The PDK used here is ASAP7 with modified .lib files: the timing, capacitance and power values were changed, while the .lef, .gds and wire RC files are unchanged. All results below are for the modified .lib, and differ from what the original PDK gives.

File: src/rtl/mem_arbiter_pkg.sv
// Shared definitions for the fetch/data memory arbiter: Memory funct3 width
// selects, default bus widths, FSM state and transaction owner encodings.
package mem_arbiter_pkg;

  localparam int ADDR_LEN = 64;
  localparam int DATA_LEN = 64;

  // Memory width/sign selects (funct3 encoding)
  localparam logic [2:0] SEL_BYTE = 3'd0;
  localparam logic [2:0] SEL_HALF = 3'd1;
  localparam logic [2:0] SEL_WORD = 3'd2;
  localparam logic [2:0] SEL_DWRD = 3'd3;
  localparam logic [2:0] SEL_BYTU = 3'd4;
  localparam logic [2:0] SEL_HLFU = 3'd5;
  localparam logic [2:0] SEL_WRDU = 3'd6;

  typedef enum logic [1:0] {
    ARB_IDLE   = 2'd0,
    ARB_ACCESS = 2'd1,
    ARB_RESP   = 2'd2
  } arb_state_e;

  typedef enum logic {
    OWN_IF = 1'b0,
    OWN_D  = 1'b1
  } arb_owner_e;

endpackage

File: src/rtl/mem_arbiter_rr_arb2.sv
// Two-way round-robin grant: bit 0 = fetch, bit 1 = data.
// i_last = 1 means data was served last, so fetch wins a conflict.
module rr_arb2 (
  input  logic [1:0] i_req,
  input  logic       i_last,
  output logic [1:0] o_gnt
);

  // Single requester wins outright; a conflict goes to the one not served last
  always_comb begin
    o_gnt = '0;
    case (i_req)
      2'b01:   o_gnt = 2'b01;
      2'b10:   o_gnt = 2'b10;
      2'b11:   o_gnt = i_last ? 2'b01 : 2'b10;
      default: o_gnt = '0;
    endcase
  end

endmodule

File: src/rtl/mem_arbiter.sv
// Arbiter/sequencer between instruction fetch, the load/store unit and the
// shared Memory. One transaction in flight: accept, one ACCESS cycle driving
// Memory, then one RESP cycle pulsing the owner's rvalid.
module mem_arbiter
  import mem_arbiter_pkg::*;
#(
  parameter int ADDR_W      = ADDR_LEN,
  parameter int DATA_W      = DATA_LEN,
  parameter int FETCH_FIRST = 1
) (
  input  logic              clk,
  input  logic              rst,
  // instruction fetch
  input  logic              if_req_i,
  input  logic [ADDR_W-1:0] if_addr_i,
  output logic              if_gnt_o,
  output logic              if_rvalid_o,
  output logic [DATA_W-1:0] if_rdata_o,
  // data load/store
  input  logic              d_req_i,
  input  logic              d_we_i,
  input  logic [2:0]        d_funct3_i,
  input  logic [ADDR_W-1:0] d_addr_i,
  input  logic [DATA_W-1:0] d_wdata_i,
  output logic              d_gnt_o,
  output logic              d_rvalid_o,
  output logic [DATA_W-1:0] d_rdata_o,
  // Memory
  output logic              mem_wen_o,
  output logic [2:0]        mem_funct3_o,
  output logic [ADDR_W-1:0] mem_waddr_o,
  output logic [ADDR_W-1:0] mem_raddr_o,
  output logic [DATA_W-1:0] mem_wdata_o,
  input  logic [DATA_W-1:0] mem_rdata_i
);

  arb_state_e  r_state;
  arb_owner_e  r_owner;
  logic [ADDR_W-1:0] r_addr;
  logic [2:0]        r_funct3;
  logic              r_we;
  logic [DATA_W-1:0] r_wdata;
  logic [DATA_W-1:0] r_resp;
  logic              r_last_d;

  logic [1:0] w_gnt;
  logic       w_can_grant;
  logic       w_if_acc;
  logic       w_d_acc;
  logic       w_access;
  logic       w_resp;

  rr_arb2 u_rr_arb2 (
    .i_req  ({d_req_i, if_req_i}),
    .i_last (r_last_d),
    .o_gnt  (w_gnt)
  );

  // Grant only when the single transaction slot is free (IDLE or RESP).
  // rst gates everything so a store in ACCESS is suppressed and no
  // response escapes while reset is held.
  always_comb begin
    w_can_grant = ~rst & ((r_state == ARB_IDLE) | (r_state == ARB_RESP));
    w_access    = ~rst & (r_state == ARB_ACCESS);
    w_resp      = ~rst & (r_state == ARB_RESP);
    if_gnt_o    = w_can_grant & w_gnt[0];
    d_gnt_o     = w_can_grant & w_gnt[1];
    w_if_acc    = if_gnt_o & if_req_i;
    w_d_acc     = d_gnt_o & d_req_i;
  end

  // Response and Memory-side outputs, decoded from the registered state
  always_comb begin
    if_rvalid_o  = w_resp & (r_owner == OWN_IF);
    d_rvalid_o   = w_resp & (r_owner == OWN_D);
    if_rdata_o   = if_rvalid_o ? r_resp : '0;
    d_rdata_o    = d_rvalid_o ? r_resp : '0;
    mem_wen_o    = w_access ? ~r_we : 1'b1;
    mem_funct3_o = w_access ? r_funct3 : '0;
    mem_waddr_o  = w_access ? r_addr : '0;
    mem_raddr_o  = w_access ? r_addr : '0;
    mem_wdata_o  = w_access ? r_wdata : '0;
  end

  // Sequencer FSM: capture on accept, access Memory, present response
  always_ff @(posedge clk) begin
    if (rst) begin
      r_state  <= ARB_IDLE;
      r_owner  <= OWN_IF;
      r_addr   <= '0;
      r_funct3 <= '0;
      r_we     <= 1'b0;
      r_wdata  <= '0;
      r_resp   <= '0;
      r_last_d <= (FETCH_FIRST != 0);
    end else begin
      case (r_state)
        ARB_IDLE, ARB_RESP: begin
          if (w_if_acc | w_d_acc) begin
            r_owner  <= w_d_acc ? OWN_D : OWN_IF;
            r_addr   <= w_d_acc ? d_addr_i : if_addr_i;
            r_funct3 <= w_d_acc ? d_funct3_i : SEL_WRDU;
            r_we     <= w_d_acc & d_we_i;
            r_wdata  <= w_d_acc ? d_wdata_i : '0;
            r_last_d <= w_d_acc;
            r_state  <= ARB_ACCESS;
          end else begin
            r_state  <= ARB_IDLE;
          end
        end
        ARB_ACCESS: begin
          r_resp  <= r_we ? '0 : mem_rdata_i;
          r_state <= ARB_RESP;
        end
        default: r_state <= ARB_IDLE;
      endcase
    end
  end

endmodule

File: config.mk
export PLATFORM = asap7
export DESIGN_NAME = mem_arbiter
export DESIGN_NICKNAME = d
export VERILOG_FILES = /design/src/rtl/mem_arbiter_pkg.sv /design/src/rtl/mem_arbiter_rr_arb2.sv /design/src/rtl/mem_arbiter.sv
export SDC_FILE = /design/constraint.sdc
export NUM_CORES = 1
export LEC_CHECK = 0
export ABC_AREA = 1
export CORE_AREA = 1.2 1.2 19.3 19.5
export CORNER = WC
export DETAILED_ROUTE_END_ITERATION = 8
export DIE_AREA = 0 0 20.5 20.7
export DONT_BUFFER_PORTS = 1
export GPL_TIMING_DRIVEN = 0
export PLACE_DENSITY = 0.74
export SYNTH_ARGS = -nofsm -noshare
export SYNTH_HDL_FRONTEND = slang
export SYNTH_SLANG_ARGS = --single-unit
export WC_NLDM_LIB_FILES = /design/modified/asap7sc7p5t_AO_RVT_SS_nldm_211120.lib /design/modified/asap7sc7p5t_INVBUF_RVT_SS_nldm_220122.lib /design/modified/asap7sc7p5t_OA_RVT_SS_nldm_211120.lib /design/modified/asap7sc7p5t_SIMPLE_RVT_SS_nldm_211120.lib /design/modified/asap7sc7p5t_SEQ_RVT_SS_nldm_220123.lib
File: constraint.sdc
# times in ps, capacitances in fF
create_clock -name clk -period 610 [get_ports clk]
set_clock_uncertainty 20 [all_clocks]
set_input_delay 61 -clock clk [delete_from_list [all_inputs] [get_ports clk]]
set_output_delay 61 -clock clk [all_outputs]
set_load 5 [all_outputs]
File: asap7_excerpts/config.mk
# Excerpt of asap7/config.mk
# A value set with ?= is a default, which the design's own settings replace.
export DONT_USE_CELLS          = *x1p*_ASAP7* *xp*_ASAP7*
export DONT_USE_CELLS          += SDF* ICG*
export PLACE_DENSITY ?= 0.60
export MIN_ROUTING_LAYER       ?= M2
export MIN_CLK_ROUTING_LAYER   ?= M4
export MAX_ROUTING_LAYER       ?= M7
File: asap7_excerpts/tech.lef
# Excerpt of asap7/lef/asap7_tech_1x_201209.lef
LAYER M1
  TYPE ROUTING ;
  DIRECTION VERTICAL ;
  PITCH 0.036 ;
  WIDTH 0.018 ;
END M1
LAYER M2
  TYPE ROUTING ;
  DIRECTION HORIZONTAL ;
  WIDTH 0.018 ;
  PITCH 0.045 0.036 ;
END M2
LAYER M3
  TYPE ROUTING ;
  DIRECTION VERTICAL ;
  PITCH 0.036 ;
  WIDTH 0.018 ;
END M3
LAYER M4
  TYPE ROUTING ;
  DIRECTION HORIZONTAL ;
  PITCH 0.048 ;
  WIDTH 0.024 ;
END M4
LAYER M5
  TYPE ROUTING ;
  DIRECTION VERTICAL ;
  PITCH 0.048 ;
  WIDTH 0.024 ;
END M5
LAYER M6
  TYPE ROUTING ;
  DIRECTION HORIZONTAL ;
  PITCH 0.064 ;
  WIDTH 0.032 ;
END M6
LAYER M7
  TYPE ROUTING ;
  DIRECTION VERTICAL ;
  PITCH 0.064 ;
  WIDTH 0.032 ;
  TYPE ROUTING ;
  DIRECTION VERTICAL ;
END M7
# Excerpt of asap7/lef/asap7sc7p5t_28_R_1x_220121a.lef
SITE asap7sc7p5t
  CLASS CORE ;
  SIZE 0.054 BY 0.270 ;
END asap7sc7p5t
File: asap7_excerpts/setRC.tcl
# Excerpt of asap7/setRC.tcl
# Resistance in kohm and capacitance in fF, per um of wire. Final timing uses extracted values instead.
set_layer_rc -layer M2 -resistance 4.62311E-02 -capacitance 1.84542E-01
set_layer_rc -layer M3 -resistance 3.63251E-02 -capacitance 1.53955E-01
set_layer_rc -layer M4 -resistance 2.03083E-02 -capacitance 1.89434E-01
set_layer_rc -layer M5 -resistance 1.93005E-02 -capacitance 1.71593E-01
set_layer_rc -layer M6 -resistance 1.18619E-02 -capacitance 1.76146E-01
set_layer_rc -layer M7 -resistance 1.25311E-02 -capacitance 1.47030E-01
set_wire_rc -signal -resistance 3.23151E-02 -capacitance 1.73323E-01
set_wire_rc -clock -resistance 5.13971E-02 -capacitance 1.44549E-01
File: asap7_excerpts/modified/cells.lib
/* modified .lib (not the original values) */
/* An excerpt, not the whole library; the values are the modified ones that the flow read. Cells:
   for some kinds of gate, the type with the most total area after synthesis (run 1). Some cells of
   the worst setup path after layout (run 1) are included. Delay tables are given for some arcs of
   that path, cut to the rows and columns near its slews and loads. Further tables are examples,
   with their first few index points only. All files have the units and conditions of the first.
   Everything else is left out. */
/* /design/modified/asap7sc7p5t_AO_RVT_SS_nldm_211120.lib (modified) */
library (asap7sc7p5t_AO_RVT_SS_nldm_211120) {
  delay_model : table_lookup;
  capacitive_load_unit (1,ff);
  leakage_power_unit : "1pW";
  time_unit : "1ps";
  voltage_unit : "1V";
  nom_voltage : 0.63;
  lu_table_template (delay_template_7x7_x1) {
    variable_1 : input_net_transition;
    variable_2 : total_output_net_capacitance;
  }
  power_lut_template (power_template_7x7_x1) {
    variable_1 : input_transition_time;
    variable_2 : total_output_net_capacitance;
  }
  cell (AOI21x1_ASAP7_75t_R) {
    area : 0.11664;
    leakage_power () {
      value : 3780.33;
    }
    pin (Y) {
      direction : output;
      function : "(!A1 * !B) + (!A2 * !B)";
      timing () {
        related_pin : "A1";
        timing_sense : negative_unate;
        timing_type : combinational;
        cell_rise (delay_template_7x7_x1) {
          index_1 ("5, 10, 20");
          index_2 ("0.36, 0.72, 1.44");
          values ( \
            "9.6356, 11.6022, 15.3886", \
            "10.5867, 12.5676, 16.4089", \
            "12.3867, 14.4643, 18.3258" \
          );
        }
      }
      internal_power () {
        related_pin : "B";
        when : "(!A1 * !A2)";
        rise_power (power_template_7x7_x1) {
          index_1 ("5, 10");
          index_2 ("0.36, 0.72, 1.44");
          values ( \
            "0.375219, 0.379814, 0.384283", \
            "0.368753, 0.371189, 0.377514" \
          );
        }
      }
    }
    pin (A1) {
      direction : input;
      capacitance : 0.957388;
      rise_capacitance : 0.949353;
      fall_capacitance : 0.957388;
    }
    pin (A2) {
      direction : input;
      capacitance : 0.823377;
      rise_capacitance : 0.823377;
      fall_capacitance : 0.821286;
    }
    pin (B) {
      direction : input;
      capacitance : 0.991706;
      rise_capacitance : 0.991706;
      fall_capacitance : 0.989743;
    }
  }
}
/* /design/modified/asap7sc7p5t_INVBUF_RVT_SS_nldm_220122.lib (modified) */
library (asap7sc7p5t_INVBUF_RVT_SS_nldm_211120) {
  lu_table_template (delay_template_7x7_x1) {
    variable_1 : input_net_transition;
    variable_2 : total_output_net_capacitance;
  }
  cell (BUFx2_ASAP7_75t_R) {
    area : 0.0729;
    leakage_power () {
      value : 3979.25;
    }
    pin (Y) {
      direction : output;
      function : "A";
    }
    pin (A) {
      direction : input;
      capacitance : 0.460915;
      rise_capacitance : 0.460915;
      fall_capacitance : 0.460801;
    }
  }
  cell (BUFx3_ASAP7_75t_R) {
    area : 0.08748;
    pin (Y) {
      direction : output;
      function : "A";
      timing () {
        related_pin : "A";
        timing_sense : positive_unate;
        timing_type : combinational;
        cell_rise (delay_template_7x7_x1) {
          index_1 ("20, 40, 80");
          index_2 ("2.88, 5.76, 11.52");
          values ( \
            "29.642, 36.069, 48.2117", \
            "36.1206, 42.5187, 54.6527", \
            "45.5839, 52.151, 64.3778" \
          );
        }
      }
    }
    pin (A) {
      direction : input;
      capacitance : 0.534813;
      rise_capacitance : 0.534767;
      fall_capacitance : 0.534813;
    }
  }
  cell (INVx1_ASAP7_75t_R) {
    area : 0.04374;
    leakage_power () {
      value : 813.232;
    }
    pin (Y) {
      direction : output;
      function : "!A";
      timing () {
        related_pin : "A";
        timing_sense : negative_unate;
        timing_type : combinational;
        cell_fall (delay_template_7x7_x1) {
          index_1 ("20, 40, 80");
          index_2 ("1.44, 2.88, 5.76");
          values ( \
            "14.3285, 20.1347, 31.722", \
            "19.5328, 26.4971, 38.0742", \
            "26.7716, 36.5431, 50.9155" \
          );
        }
      }
    }
    pin (A) {
      direction : input;
      capacitance : 0.648218;
      rise_capacitance : 0.648218;
      fall_capacitance : 0.647485;
    }
  }
}
/* /design/modified/asap7sc7p5t_OA_RVT_SS_nldm_211120.lib (modified) */
library (asap7sc7p5t_OA_RVT_SS_nldm_211120) {
  lu_table_template (delay_template_7x7_x1) {
    variable_1 : input_net_transition;
    variable_2 : total_output_net_capacitance;
  }
  cell (OAI21x1_ASAP7_75t_R) {
    area : 0.11664;
    leakage_power () {
      value : 2863.82;
    }
    pin (Y) {
      direction : output;
      function : "(!A1 * !A2) + (!B)";
      timing () {
        related_pin : "A1";
        timing_sense : negative_unate;
        timing_type : combinational;
        cell_rise (delay_template_7x7_x1) {
          index_1 ("5, 10, 20");
          index_2 ("0.72, 1.44, 2.88");
          values ( \
            "12.3919, 16.2264, 23.7776", \
            "13.5488, 17.3651, 24.9706", \
            "16.0297, 19.8556, 27.475" \
          );
        }
      }
    }
    pin (A1) {
      direction : input;
      capacitance : 0.822592;
      rise_capacitance : 0.822592;
      fall_capacitance : 0.814784;
    }
    pin (A2) {
      direction : input;
      capacitance : 0.699494;
      rise_capacitance : 0.699494;
      fall_capacitance : 0.697999;
    }
    pin (B) {
      direction : input;
      capacitance : 0.934048;
      rise_capacitance : 0.933312;
      fall_capacitance : 0.934048;
    }
  }
}
/* /design/modified/asap7sc7p5t_SIMPLE_RVT_SS_nldm_211120.lib (modified) */
library (asap7sc7p5t_SIMPLE_RVT_SS_nldm_211120) {
  lu_table_template (delay_template_7x7_x1) {
    variable_1 : input_net_transition;
    variable_2 : total_output_net_capacitance;
  }
  power_lut_template (power_template_7x7_x1) {
    variable_1 : input_transition_time;
    variable_2 : total_output_net_capacitance;
  }
  cell (AND3x1_ASAP7_75t_R) {
    area : 0.08748;
    leakage_power () {
      value : 1854.59;
    }
    pin (Y) {
      direction : output;
      function : "(A * B * C)";
    }
    pin (A) {
      direction : input;
      capacitance : 0.455394;
      rise_capacitance : 0.454048;
      fall_capacitance : 0.455394;
    }
    pin (B) {
      direction : input;
      capacitance : 0.42424;
      rise_capacitance : 0.42424;
      fall_capacitance : 0.416647;
    }
    pin (C) {
      direction : input;
      capacitance : 0.423585;
      rise_capacitance : 0.423585;
      fall_capacitance : 0.414524;
    }
  }
  cell (AND3x2_ASAP7_75t_R) {
    area : 0.10206;
    pin (Y) {
      direction : output;
      function : "(A * B * C)";
      timing () {
        related_pin : "A";
        timing_sense : positive_unate;
        timing_type : combinational;
        cell_rise (delay_template_7x7_x1) {
          index_1 ("20, 40, 80");
          index_2 ("2.88, 5.76, 11.52");
          values ( \
            "52.4621, 64.081, 84.7233", \
            "59.1071, 70.7356, 91.3497", \
            "70.6738, 82.3312, 102.998" \
          );
        }
      }
    }
    pin (A) {
      direction : input;
      capacitance : 0.454896;
      rise_capacitance : 0.454754;
      fall_capacitance : 0.454896;
    }
    pin (B) {
      direction : input;
      capacitance : 0.42287;
      rise_capacitance : 0.42287;
      fall_capacitance : 0.414969;
    }
    pin (C) {
      direction : input;
      capacitance : 0.450044;
      rise_capacitance : 0.450044;
      fall_capacitance : 0.441257;
    }
  }
  cell (NAND3x1_ASAP7_75t_R) {
    area : 0.16038;
    leakage_power () {
      value : 1219.81;
    }
    pin (Y) {
      direction : output;
      function : "(!A) + (!B) + (!C)";
      timing () {
        related_pin : "A";
        timing_sense : negative_unate;
        timing_type : combinational;
        cell_rise (delay_template_7x7_x1) {
          index_1 ("5, 10");
          index_2 ("0.72, 1.44, 2.88");
          values ( \
            "16.2562, 22.051, 32.7795", \
            "17.9273, 23.6233, 34.6857" \
          );
        }
      }
    }
    pin (A) {
      direction : input;
      capacitance : 1.28967;
      rise_capacitance : 1.28849;
      fall_capacitance : 1.28967;
    }
    pin (B) {
      direction : input;
      capacitance : 1.25309;
      rise_capacitance : 1.25309;
      fall_capacitance : 1.20617;
    }
    pin (C) {
      direction : input;
      capacitance : 1.19763;
      rise_capacitance : 1.19763;
      fall_capacitance : 1.14152;
    }
  }
  cell (NOR2x2_ASAP7_75t_R) {
    area : 0.1458;
    leakage_power () {
      value : 4030.54;
    }
    pin (Y) {
      direction : output;
      function : "(!A * !B)";
      timing () {
        related_pin : "B";
        timing_sense : negative_unate;
        timing_type : combinational;
        cell_rise (delay_template_7x7_x1) {
          index_1 ("10, 20, 40");
          index_2 ("1.44, 2.88, 5.76");
          values ( \
            "11.4321, 15.4254, 23.1786", \
            "13.8428, 17.8286, 25.5794", \
            "17.2164, 22.4737, 30.8303" \
          );
        }
      }
      internal_power () {
        related_pin : "B";
        rise_power (power_template_7x7_x1) {
          index_1 ("5, 10, 20");
          index_2 ("1.44, 2.88");
          values ( \
            "0.731258, 0.741368", \
            "0.718508, 0.732628", \
            "0.695716, 0.709656" \
          );
        }
      }
    }
    pin (A) {
      direction : input;
      capacitance : 1.82823;
      rise_capacitance : 1.77613;
      fall_capacitance : 1.82823;
    }
    pin (B) {
      direction : input;
      capacitance : 1.94649;
      rise_capacitance : 1.94649;
      fall_capacitance : 1.94395;
    }
  }
}
/* /design/modified/asap7sc7p5t_SEQ_RVT_SS_nldm_220123.lib (modified) */
library (asap7sc7p5t_SEQ_RVT_SS_nldm_220123) {
  lu_table_template (delay_template_7x7) {
    variable_1 : input_net_transition;
    variable_2 : total_output_net_capacitance;
  }
  power_lut_template (passive_power_template_7x1) {
    variable_1 : input_transition_time;
  }
  cell (DFFHQNx1_ASAP7_75t_R) {
    area : 0.2916;
    leakage_power () {
      value : 6611.3;
    }
    pin (QN) {
      direction : output;
      function : "IQN";
      timing () {
        related_pin : "CLK";
        timing_sense : non_unate;
        timing_type : rising_edge;
        cell_rise (delay_template_7x7) {
          index_1 ("20, 40");
          index_2 ("2.88, 5.76");
          values ( \
            "96.4156, 117.954", \
            "103.349, 124.884" \
          );
        }
      }
    }
    pin (CLK) {
      direction : input;
      capacitance : 0.504701;
      rise_capacitance : 0.504621;
      fall_capacitance : 0.504701;
      internal_power () {
        when : "(!D * !QN)";
        fall_power (passive_power_template_7x1) {
          index_1 ("5, 10");
          values ( \
            "0.546075, 0.543531" \
          );
        }
      }
    }
    pin (D) {
      direction : input;
      capacitance : 0.59294;
      rise_capacitance : 0.59294;
      fall_capacitance : 0.586082;
    }
    ff (IQN,IQNN) {
      clocked_on : "CLK";
      next_state : "!D";
    }
  }
}
# results with the modified .lib
The excerpt's cells in the synthesized netlist (run 1)

Cells by type:

| cell                          | number | total area (µm²) |
|---|---|---|
| DFFHQNx1                      | 200    | 58.320 |
| AOI21x1                       | 196    | 22.861 |
| NOR2x2                        | 90     | 13.122 |
| AND3x1                        | 131    | 11.460 |
| BUFx2                         | 150    | 10.935 |
| NAND3x1                       | 67     | 10.745 |
| INVx1                         | 206    | 9.010 |
| BUFx3                         | 26     | 2.274 |
| OAI21x1                       | 3      | 0.350 |
| types not in the excerpt (14) | 474    | 47.312 |
| total                         | 1543   | 186.391 |

Worst setup path after layout (run 1), arc by arc

Extracted parasitics: loads include the wires, and delays are computed at the effective capacitance, not at the whole load.

Path type: register to output
Clock arrival at the launching flip-flop: 120.1 ps

Arcs:

| cell     | timing arc | transitions  | wire delay to the input (ps) | input slew (ps) | load capacitance (fF) | cell delay (ps) |
|---|---|---|---|---|---|---|
| DFFHQNx1 | CLK to QN  | rise to rise | 0.0                          | 27.5            | 3.06                  | 100.2 |
| INVx1    | A to Y     | rise to fall | 0.4                          | 63.3            | 2.00                  | 27.0 |
| NOR2x2   | B to Y     | fall to rise | 0.1                          | 29.7            | 5.20                  | 26.3 |
| BUFx3    | A to Y     | rise to rise | 0.6                          | 45.6            | 10.42                 | 52.1 |
| BUFx2    | A to Y     | rise to rise | 2.4                          | 57.3            | 7.32                  | 58.5 |
| AND3x2   | A to Y     | rise to rise | 0.9                          | 57.7            | 6.54                  | 78.1 |
| BUFx2    | A to Y     | rise to rise | 0.8                          | 62.7            | 6.18                  | 55.9 |

Arrival time: 524.8 ps
Data required time: 529.0 ps
Path slack: 4.2 ps

# results with the modified .lib
==> results of run 1 <==
synth_stat cells, types with 64 or more instances:
master    number  area share
NAND2x1       68       0.032
AO21x1       129       0.061
NAND3x1       67       0.058
NOR2x1       107       0.050
NOR2x2        90       0.070
INVx1        206       0.048
AO22x1        64       0.045
AND2x2        65       0.031
BUFx2        150       0.059
DFFHQNx1     200        0.31
AOI21x1      196        0.12
AND3x1       131       0.061
what timing repair did:
item                                    4_1_cts  5_1_grt
resized for setup                            29        8
hold endpoints to repair                    198      159
hold buffers                                342      412
endpoints found under the setup margin       27       27
routing by layer:
layer  share of wire  global-route usage  vias up
M7                 0                   0        -
M5             0.070              0.0657        0
M4              0.16              0.0825      427
M3              0.48               0.295     1842
M1                 -                   -     6427
M2              0.29               0.305     9059
M6                 0                   0        0
final cells by class:
| class | count | area (µm²) | area share |
|---|---|---|---|
| multi-input combinational | 927 | 101 | 0.403 |
| buffer | 207 | 18.7 | 0.0743 |
| inverter | 209 | 9.21 | 0.0366 |
| clock buffer | 24 | 4.62 | 0.0184 |
| clock inverter | 6 | 0.467 | 0.00185 |
| timing repair buffer | 754 | 55.0 | 0.218 |
| sequential | 200 | 58.3 | 0.232 |
| tap | 134 | 3.91 | 0.0155 |
registers in the layout, indices dropped and copies added, names as in the netlist:
register and count:
r_funct3 3, r_wdata 64, r_resp 64, r_we 1, r_state 2, r_owner 1
r_last_d 1, r_addr 64
layout by cell type, fill, tap and decap left out, drive strengths merged:
cell      n
NOR2    197
AND2     65
AND3    131
OA21      1
NAND2    71
AOI21   196
NAND3    67
BUF     985
INV     215
OA211     1
AO22     64
OAI21     3
DFFHQN  200
AO21    129
NOR3      2
worst min-delay path, cell delays in order:
cell	delay, ps
INVx1	5
AO21x1	18
AOI21x1	10
BUFx2	25
worst max path at each step:
stage                                  to  cells past startpoint
final                     mem_waddr_o[44]                      6
after global routing      mem_waddr_o[44]                      6
after CTS                 mem_waddr_o[38]                      6
after detailed placement  mem_waddr_o[61]                      6
after global placement    mem_waddr_o[61]                      6
after floorplan           mem_waddr_o[36]                      6
power by group through the flow:
stage          clock, mW  sequential [mW]  combinational, mW
3_3_place_gp           0            0.431              0.176
5_1_grt            0.316            0.421              0.293
3_5_place_dp           0            0.432              0.177
6_report           0.308            0.420              0.286
4_1_cts            0.306            0.419              0.224
2_1_floorplan          0            0.430              0.162
cell families after synthesis:
kind of cell / synth area share
flops: 0.313
simple gates: 0.306
compound gates: 0.231
buf+inv: 0.150
stage by stage:
stage | util | setup WS [ps]
global route | 0.771 | -14.8
global placement | 0.583 | 91.3
detailed placement | 0.583 | 92.6
CTS | 0.677 | 5.75
finish | 0.771 | 4.24
floorplan | - | 174
==> impl_metrics.env, run 1 <==
export IMPL_outcome="finished with violations"
export IMPL_violations="negative hold slack"
export IMPL_swShare=0.249
export IMPL_path_class="flop to output port"
export IMPL_start_util=0.571
export IMPL_worstMarginPinSlew_ps=117
export IMPL_p_total_mw=1.01
export IMPL_drive_gt1_frac=0.508
export IMPL_cp_startpoint="r_state[1]$_SDFF_PP0_"
export IMPL_cts_tree="built"
export IMPL_gp_congestion=0.607
export IMPL_wl_per_cell_um=2.61
export IMPL_netlist_area_um2=186
export IMPL_min_period_ps=606
export IMPL_portBuffers=0
export IMPL_grt_setup_unrepaired="yes"
export IMPL_grt_pass1_vias=14402
export IMPL_layout_cells_non_filler=2461
export IMPL_fin_setup_tns_ps=0
export IMPL_wl_mm=6.42
export IMPL_diodes=0
export IMPL_setup_viol=0
export IMPL_slew_headroom=0.633
export IMPL_intPower_mw=0.755
export IMPL_ir_worst_vdd_mv=2.83
export IMPL_wl_m2_mm=1.84
export IMPL_cts_max_path_buffers=2
export IMPL_reg2reg_to="r_addr[36]$_SDFFE_PP0P_"
export IMPL_core_area_um2=326
export IMPL_required_ps=529
export IMPL_combinationalPowerShare=0.282
export IMPL_clkSinkCount=200
export IMPL_gr_total_overflow=0
export IMPL_hold_end="r_addr[15]$_SDFFE_PP0P_"
export IMPL_row_count=67
export IMPL_maxCapViolations=0
export IMPL_crit_buf_inv=4
export IMPL_yosys_warnings=1
export IMPL_slowest_delay_ps=100
export IMPL_avgSynthCellArea_um2=0.121
export IMPL_area_delta_synth_final_pct=35.0
export IMPL_r2r_start="r_state[0]$_SDFF_PP0_"
export IMPL_cp_top_family="buffers and inverters"
export IMPL_synth_main_ff_cell="DFFHQNx1"
export IMPL_whs_path_depth=4
export IMPL_switching_power_mw=0.252
export IMPL_fillCellCount=1311
export IMPL_fmax_mhz=1650
export IMPL_antenna_left=0
export IMPL_critPathMostFrequentCell="BUFx2"
export IMPL_ctsHtreeMaxLevel=4
export IMPL_holdCritPathClass="input port to flop"
export IMPL_grt_pass1_wl_mm=8.08
export IMPL_first_pass_iters=4
export IMPL_synth_seq_area_share=0.313
export IMPL_period_share=0.993
export IMPL_cp_cell_sequence="INVx1, NOR2x2, BUFx3, BUFx2, AND3x2, BUFx2"
export IMPL_crit_path_end_kind="output port"
export IMPL_wl_m4_mm=1.03
export IMPL_numCtsBuffers=17
export IMPL_placed_cells=1677
export IMPL_clk_pin_slew_ps=28
export IMPL_p_leak_nw=6360
export IMPL_finalInstanceArea_um2=252
export IMPL_async_flop_share=0
export IMPL_grt_use_total=0.152
export IMPL_drc=0
export IMPL_postCtsSetupBuffers=0
export IMPL_synth_cell_types=23
export IMPL_vias=17755
export IMPL_worstPathArrival_ps=525
export IMPL_grt_max_degree=17
export IMPL_power_density_mw_per_mm2=4030
export IMPL_boundaryPins=592
export IMPL_drt_initial_drc_count=303
export IMPL_maxSlewViolCount=0
export IMPL_die_h_um=20.7
export IMPL_rrSetupSlack_ps=124
export IMPL_hold_viol_final=26
export IMPL_die_width_um=20.5
export IMPL_syn_num_nets=1807
export IMPL_viasPerCell=7.21
export IMPL_cp_max_fo=10
export IMPL_clk_latency_ps=120
export IMPL_critPathLaunchType="flop"
export IMPL_postSynthCellCount=1543
export IMPL_placed_area_um2=190
export IMPL_cp_slowest_cell="DFFHQNx1"
export IMPL_dieArea_um2=424
export IMPL_worstHoldStart="if_addr_i[15]"
export IMPL_fin_nets=2580
export IMPL_cts_root_buf="BUFx4"
export IMPL_fin_hold_ws_ps=-43.6
export IMPL_ys_ff_latch=200
export IMPL_post_dp_hpwl_mm=4.14
export IMPL_power_frac_seq=0.414
export IMPL_pwr_share_clk=0.304
export IMPL_worstRegToRegCells=10
export IMPL_dr_wl_m3_mm=3.10
Note: power is estimated with default switching activity, not from simulation.
==> inputs of run 2 (changes only) <==
CAP_MARGIN = 20   (was default)
REMOVE_ABC_BUFFERS = 1   (was default)
# results with the modified .lib
==> run 2 against run 1 <==
- the flow finishes with violations (negative hold slack, negative setup slack)
- routed wire length decreased by 0.25%
- critical path depth increased by 10
- sequential share of layout area increased by 0.35 points
- final area decreased by 1.5%
- count of clock-buffer cells in the layout decreased by 1
- flip-flop and latch count unchanged
- combinational power increased by 2%
- core utilization decreased by 1.1 points
- cell count decreased by 6.6%
==> impl_metrics.env, run 2 (synthesized netlist as in run 1, its figures left out) <==
export IMPL_slew_headroom=0.488
export IMPL_portBuffers=0
export IMPL_grt_use_total=0.143
export IMPL_cp_slowest_cell="BUFx24"
export IMPL_wl_m2_mm=1.78
export IMPL_crit_path_end_kind="flop"
export IMPL_drive_gt1_frac=0.476
export IMPL_ir_worst_vdd_mv=2.63
export IMPL_wl_per_cell_um=2.79
export IMPL_period_share=1.03
export IMPL_wl_mm=6.40
export IMPL_required_ps=683
export IMPL_violations="negative hold slack, negative setup slack"
export IMPL_routed_top_layer="M5"
export IMPL_fin_ws_ps=-16.2
export IMPL_row_count=67
export IMPL_critPathLaunchType="input port"
export IMPL_cts_root_buf="BUFx4"
export IMPL_hold_viol_final=51
export IMPL_grt_setup_unrepaired="yes"
export IMPL_die_h_um=20.7
export IMPL_boundaryPins=592
export IMPL_critPathMostFrequentCell="BUFx6f"
export IMPL_start_util=0.571
export IMPL_clkSinkCount=200
export IMPL_power_density_mw_per_mm2=4300
export IMPL_fin_nets=2416
export IMPL_antenna_left=0
export IMPL_grt_pass1_vias=13690
export IMPL_final_common_cell="BUFx2"
export IMPL_holdCritPathClass="input port to flop"
export IMPL_grt_pass1_wl_mm=7.64
export IMPL_slowest_delay_ps=55
export IMPL_drt_initial_drc_count=386
export IMPL_dpl_worst_slack_ps=-101
export IMPL_clk_latency_ps=121
export IMPL_gp_congestion=0.586
export IMPL_vias=17199
export IMPL_p_leak_nw=6310
export IMPL_maxCapViolations=0
export IMPL_ctsHtreeMaxLevel=4
export IMPL_cp_cell_sequence="BUFx2, BUFx8, BUFx24, BUFx24, NOR2x1, OAI21x1, BUFx6f, BUFx6f, BUFx6f, BUFx6f, BUFx6f, BUFx6f, AOI21x1, BUFx2, AOI21x1, BUFx2"
export IMPL_dieArea_um2=424
export IMPL_area_delta_synth_final_pct=33.0
export IMPL_fmax_mhz=1600
export IMPL_viasPerCell=7.48
export IMPL_cts_tree="built"
export IMPL_fin_hold_ws_ps=-44.9
export IMPL_diodes=0
export IMPL_worstPathArrival_ps=699
export IMPL_numCtsBuffers=17
export IMPL_core_area_um2=326
export IMPL_dr_wl_m3_mm=3.21
export IMPL_top_regs="r_addr: 64 flops, r_resp: 64 flops, r_wdata: 64 flops"
export IMPL_outcome="finished with violations"
export IMPL_min_period_ps=626
export IMPL_drc=0
export IMPL_final_util=0.760
export IMPL_die_width_um=20.5
export IMPL_wl_m4_mm=1.09
export IMPL_cp_max_fo=70
export IMPL_grt_max_degree=134
export IMPL_cts_max_path_buffers=2
export IMPL_worstMarginPinSlew_ps=164
export IMPL_maxSlewViolCount=0
export IMPL_clk_pin_slew_ps=27
export IMPL_gr_total_overflow=0
export IMPL_first_pass_iters=4
export IMPL_post_dp_hpwl_mm=3.62
export IMPL_final_cell_mix="BUFx2 (704), INVx1 (205), DFFHQNx1 (199)"
export IMPL_setup_viol=8
export IMPL_path_class="input port to flop"
-- run 2: cell count changes in the layout (fill, tap and decap cells not counted), sizes merged --
cell | before | now
BUF | 985 | 820
INV | 215 | 217
-- run 2: stage by stage --
step / setup TNS (ps) / instance area [µm²] / std cells / power, mW
6_report: -40.7 / 248 / 2298 / 1.07
5_1_grt: -538 / 248 / 2298 / 1.08
4_1_cts: 0 / 217 / 1898 / 0.999
3_5_place_dp: -1991 / 187 / 1546 / 0.610
3_3_place_gp: -225662 / 172 / 1470 / 0.633
2_1_floorplan: -133626 / 168 / 1336 / 0.606
-- run 2: path summary, 6_finish.rpt --
check	from	end	slack, ps	depth (start not counted)
max reg2reg	r_state[0]$_SDFF_PP0_	r_addr[20]$_SDFFE_PP0P_	3	13
min reg2reg	r_addr[13]$_SDFFE_PP0P_	r_addr[13]$_SDFFE_PP0P_	81	2
max	rst	r_addr[51]$_SDFFE_PP0P_	-16	16
min	if_addr_i[54]	r_addr[54]$_SDFFE_PP0P_	-45	4
-- run 2: layer usage --
metal / global-route usage / up-vias
M1: - / 6099
M2: 0.291 / 8817
M3: 0.274 / 1906
M4: 0.0833 / 377
M5: 0.0536 / 0
M6: 0 / 0
M7: 0 / -
-- run 2: repair_timing --
| item | in CTS | in global routing |
|---|---|---|
| pin swaps | 4 | 2 |
| setup endpoints to repair | 142 | 85 |
| endpoints found under the hold margin | 199 | 194 |
| cloned | 0 | 1 |
| setup buffers | 7 | 13 |
| hold buffers | 319 | 386 |
-- run 2: area by class of cell --
cell class | instances | area (µm²)
fill | 1051 | 78.3
inverter | 209 | 9.26
tap | 134 | 3.91
clock buffer | 23 | 5.38
timing repair buffer | 797 | 68.1
sequential | 200 | 58.3
multi-input combinational | 927 | 102
clock inverter | 8 | 0.656
-- run 2: power breakdown --
part | switching (mW) | internal, mW
registers | 0.0191 | 0.401
logic | 0.113 | 0.175
clock network | 0.126 | 0.228
total | 0.258 | 0.803
-- run 2: critical path, delay by kind of cell --
| kind | cells | cell delay (ps) |
|---|---|---|
| buffers and inverters | 12 | 473 |
| and+or+nand+nor | 1 | 47 |
| AOI/OAI and AO/OA | 3 | 53 |
==> inputs of run 3 (changes only) <==
CORE_AREA = 1 1 19.1 19.3   (was 1.2 1.2 19.3 19.5)
DIE_AREA = 0 0 20.1 20.3   (was 0 0 20.5 20.7)
SETUP_SLACK_MARGIN = 30.0   (was default)
# results with the modified .lib
==> run 3 against run 2 <==
- the flow finishes with violations (negative hold slack)
- cell count is 3.8% higher
- sequential power hardly changed
- core utilization is 6.2 points higher
- global-route usage is 1.0 points higher
- via count is 7.0% higher
- first-iteration DRC count is 22% lower
- count of clock-buffer cells in the layout is 5 lower
- non-clock buffer count is 83 higher
- die area is 3.8% lower
- worst hold slack worse by 28 ps
==> impl_metrics.env, run 3 (synthesized netlist as in run 1, its figures left out) <==
export IMPL_grt_pass1_wl_mm=7.86
export IMPL_viasPerCell=7.71
export IMPL_gr_total_overflow=0
export IMPL_setup_viol=0
export IMPL_p_total_mw=1.06
export IMPL_power_density_mw_per_mm2=3970
export IMPL_clk_latency_ps=123
export IMPL_row_count=67
export IMPL_maxSlewViolCount=0
export IMPL_clkSinkCount=200
export IMPL_r2r_start="r_state[0]$_SDFF_PP0_"
export IMPL_outcome="finished with violations"
export IMPL_fin_hold_ws_ps=-72.8
export IMPL_layout_cells_non_filler=2385
export IMPL_whs_path_depth=2
export IMPL_maxCapViolations=0
export IMPL_wl_per_cell_um=2.99
export IMPL_final_common_cell="BUFx2"
export IMPL_core_area_um2=326
export IMPL_period_share=0.977
export IMPL_post_dp_hpwl_mm=3.45
export IMPL_fmax_mhz=1680
export IMPL_cts_tree="built"
export IMPL_cts_root_buf="BUFx4"
export IMPL_critPathMostFrequentCell="BUFx16f"
export IMPL_gp_congestion=0.625
export IMPL_cp_slowest_cell="DFFHQNx1"
export IMPL_clk_pin_slew_ps=29
export IMPL_first_pass_iters=6
export IMPL_min_period_ps=596
export IMPL_grt_use_total=0.153
export IMPL_cts_max_path_buffers=2
export IMPL_drive_gt1_frac=0.530
export IMPL_slew_headroom=0.285
export IMPL_diodes=0
export IMPL_grt_setup_unrepaired="yes"
export IMPL_p_leak_nw=7130
export IMPL_cp_max_fo=5
export IMPL_worstRegToRegCells=15
export IMPL_cp_cell_sequence="BUFx3, NAND2x2, NOR2x2, NAND2x2, BUFx6f, BUFx16f, BUFx16f, BUFx16f, BUFx12f, BUFx16f, NOR2x2"
export IMPL_drc=0
export IMPL_holdCritPathClass="input port to flop"
export IMPL_ctsHtreeMaxLevel=4
export IMPL_grt_max_degree=136
export IMPL_antenna_left=0
export IMPL_hold_end="r_wdata[58]$_SDFFE_PP0P_"
export IMPL_worstHoldStart="d_wdata_i[58]"
export IMPL_boundaryPins=592
export IMPL_fin_setup_tns_ps=0
export IMPL_violations="negative hold slack"
export IMPL_crit_path_end_kind="output port"
export IMPL_worstMarginPinSlew_ps=229
export IMPL_die_h_um=20.3
export IMPL_drt_initial_drc_count=302
export IMPL_area_delta_synth_final_pct=43.9
export IMPL_dieArea_um2=408
export IMPL_fin_nets=2502
export IMPL_reg2reg_to="r_addr[50]$_SDFFE_PP0P_"
export IMPL_hold_viol_final=83
export IMPL_path_class="flop to output port"
export IMPL_critPathLaunchType="flop"
export IMPL_required_ps=529
export IMPL_rrSetupSlack_ps=25
export IMPL_numCtsBuffers=17
export IMPL_vias=18399
export IMPL_cp_top_family="buffers and inverters"
export IMPL_die_width_um=20.1
export IMPL_final_cell_mix="BUFx2 (721), INVx1 (204), DFFHQNx1 (199)"
export IMPL_crit_buf_inv=7
export IMPL_placed_cells=1545
export IMPL_grt_pass1_vias=13885
export IMPL_top_regs="r_addr: 64 flops, r_resp: 64 flops, r_wdata: 64 flops"
export IMPL_portBuffers=0
export IMPL_slowest_delay_ps=89
export IMPL_wl_mm=7.14
export IMPL_ir_worst_vdd_mv=2.55
export IMPL_worstPathArrival_ps=515
export IMPL_start_util=0.571
==> run 3: metal layers <==
layer	up-vias	wire length, µm	track usage
M5	4	433	0.0569
M1	6274	-	-
M4	459	1150	0.0746
M3	2205	3570	0.305
M6	0	0	0
M2	9457	1980	0.312
M7	-	0	0
==> run 3: how the worst max path moves through the flow <==
stage	startpoint	to	slack (ps)	cells past startpoint
6_report	r_state[0]$_SDFF_PP0_	if_rdata_o[53]	14	11
5_1_grt	r_state[0]$_SDFF_PP0_	if_rdata_o[27]	-2	11
4_1_cts	r_state[0]$_SDFF_PP0_	mem_wen_o	12	10
3_5_place_dp	r_state[0]$_SDFF_PP0_	mem_wen_o	-119	8
3_3_place_gp	if_req_i	r_addr[8]$_SDFFE_PP0P_	-801	3
2_1_floorplan	if_req_i	r_owner$_SDFFE_PP0P_	-581	4
==> run 3: layout make-up <==
| cell class | count | area (µm²) |
|---|---|---|
| timing repair buffer | 880 | 79.2 |
| multi-input combinational | 930 | 111 |
| tap | 134 | 3.91 |
| clock inverter | 14 | 2.52 |
| clock buffer | 18 | 3.81 |
| fill | 865 | 58.1 |
| inverter | 209 | 9.54 |
| sequential | 200 | 58.3 |
==> run 3: stage by stage <==
stage	hold WS (ps)	worst slack (ps)	area [µm²]	util
after floorplan	30.8	-581	168	-
after global placement	39.8	-801	172	0.526
after detailed placement	40.3	-119	187	0.572
after CTS	-96.3	11.7	227	0.697
after global routing	-80.5	-1.53	268	0.822
final	-72.8	14.2	268	0.822
==> run 3: worst register-to-register path: cells and delay by family, from the launching register on <==
kind	cells	stage delay, ps
buf+inv	11	359
flops	1	90
simple gates	1	27
compound gates	3	67
==> run 3: report_power, final <==
group,internal (mW),total [mW],switching (mW),leakage [nW]
sequential,0.400,0.422,0.0209,1120
clock,0.175,0.320,0.144,200
combinational,0.196,0.323,0.121,5800
total,0.771,1.06,0.286,7130
==> run 3: repair_timing <==
action	in CTS	in global routing
setup buffers	28	48
gates cloned	6	5
endpoints found under the setup margin	276	273
pin swaps	6	4
hold buffers	323	399
resized for setup	157	88
hold endpoints to repair	199	163
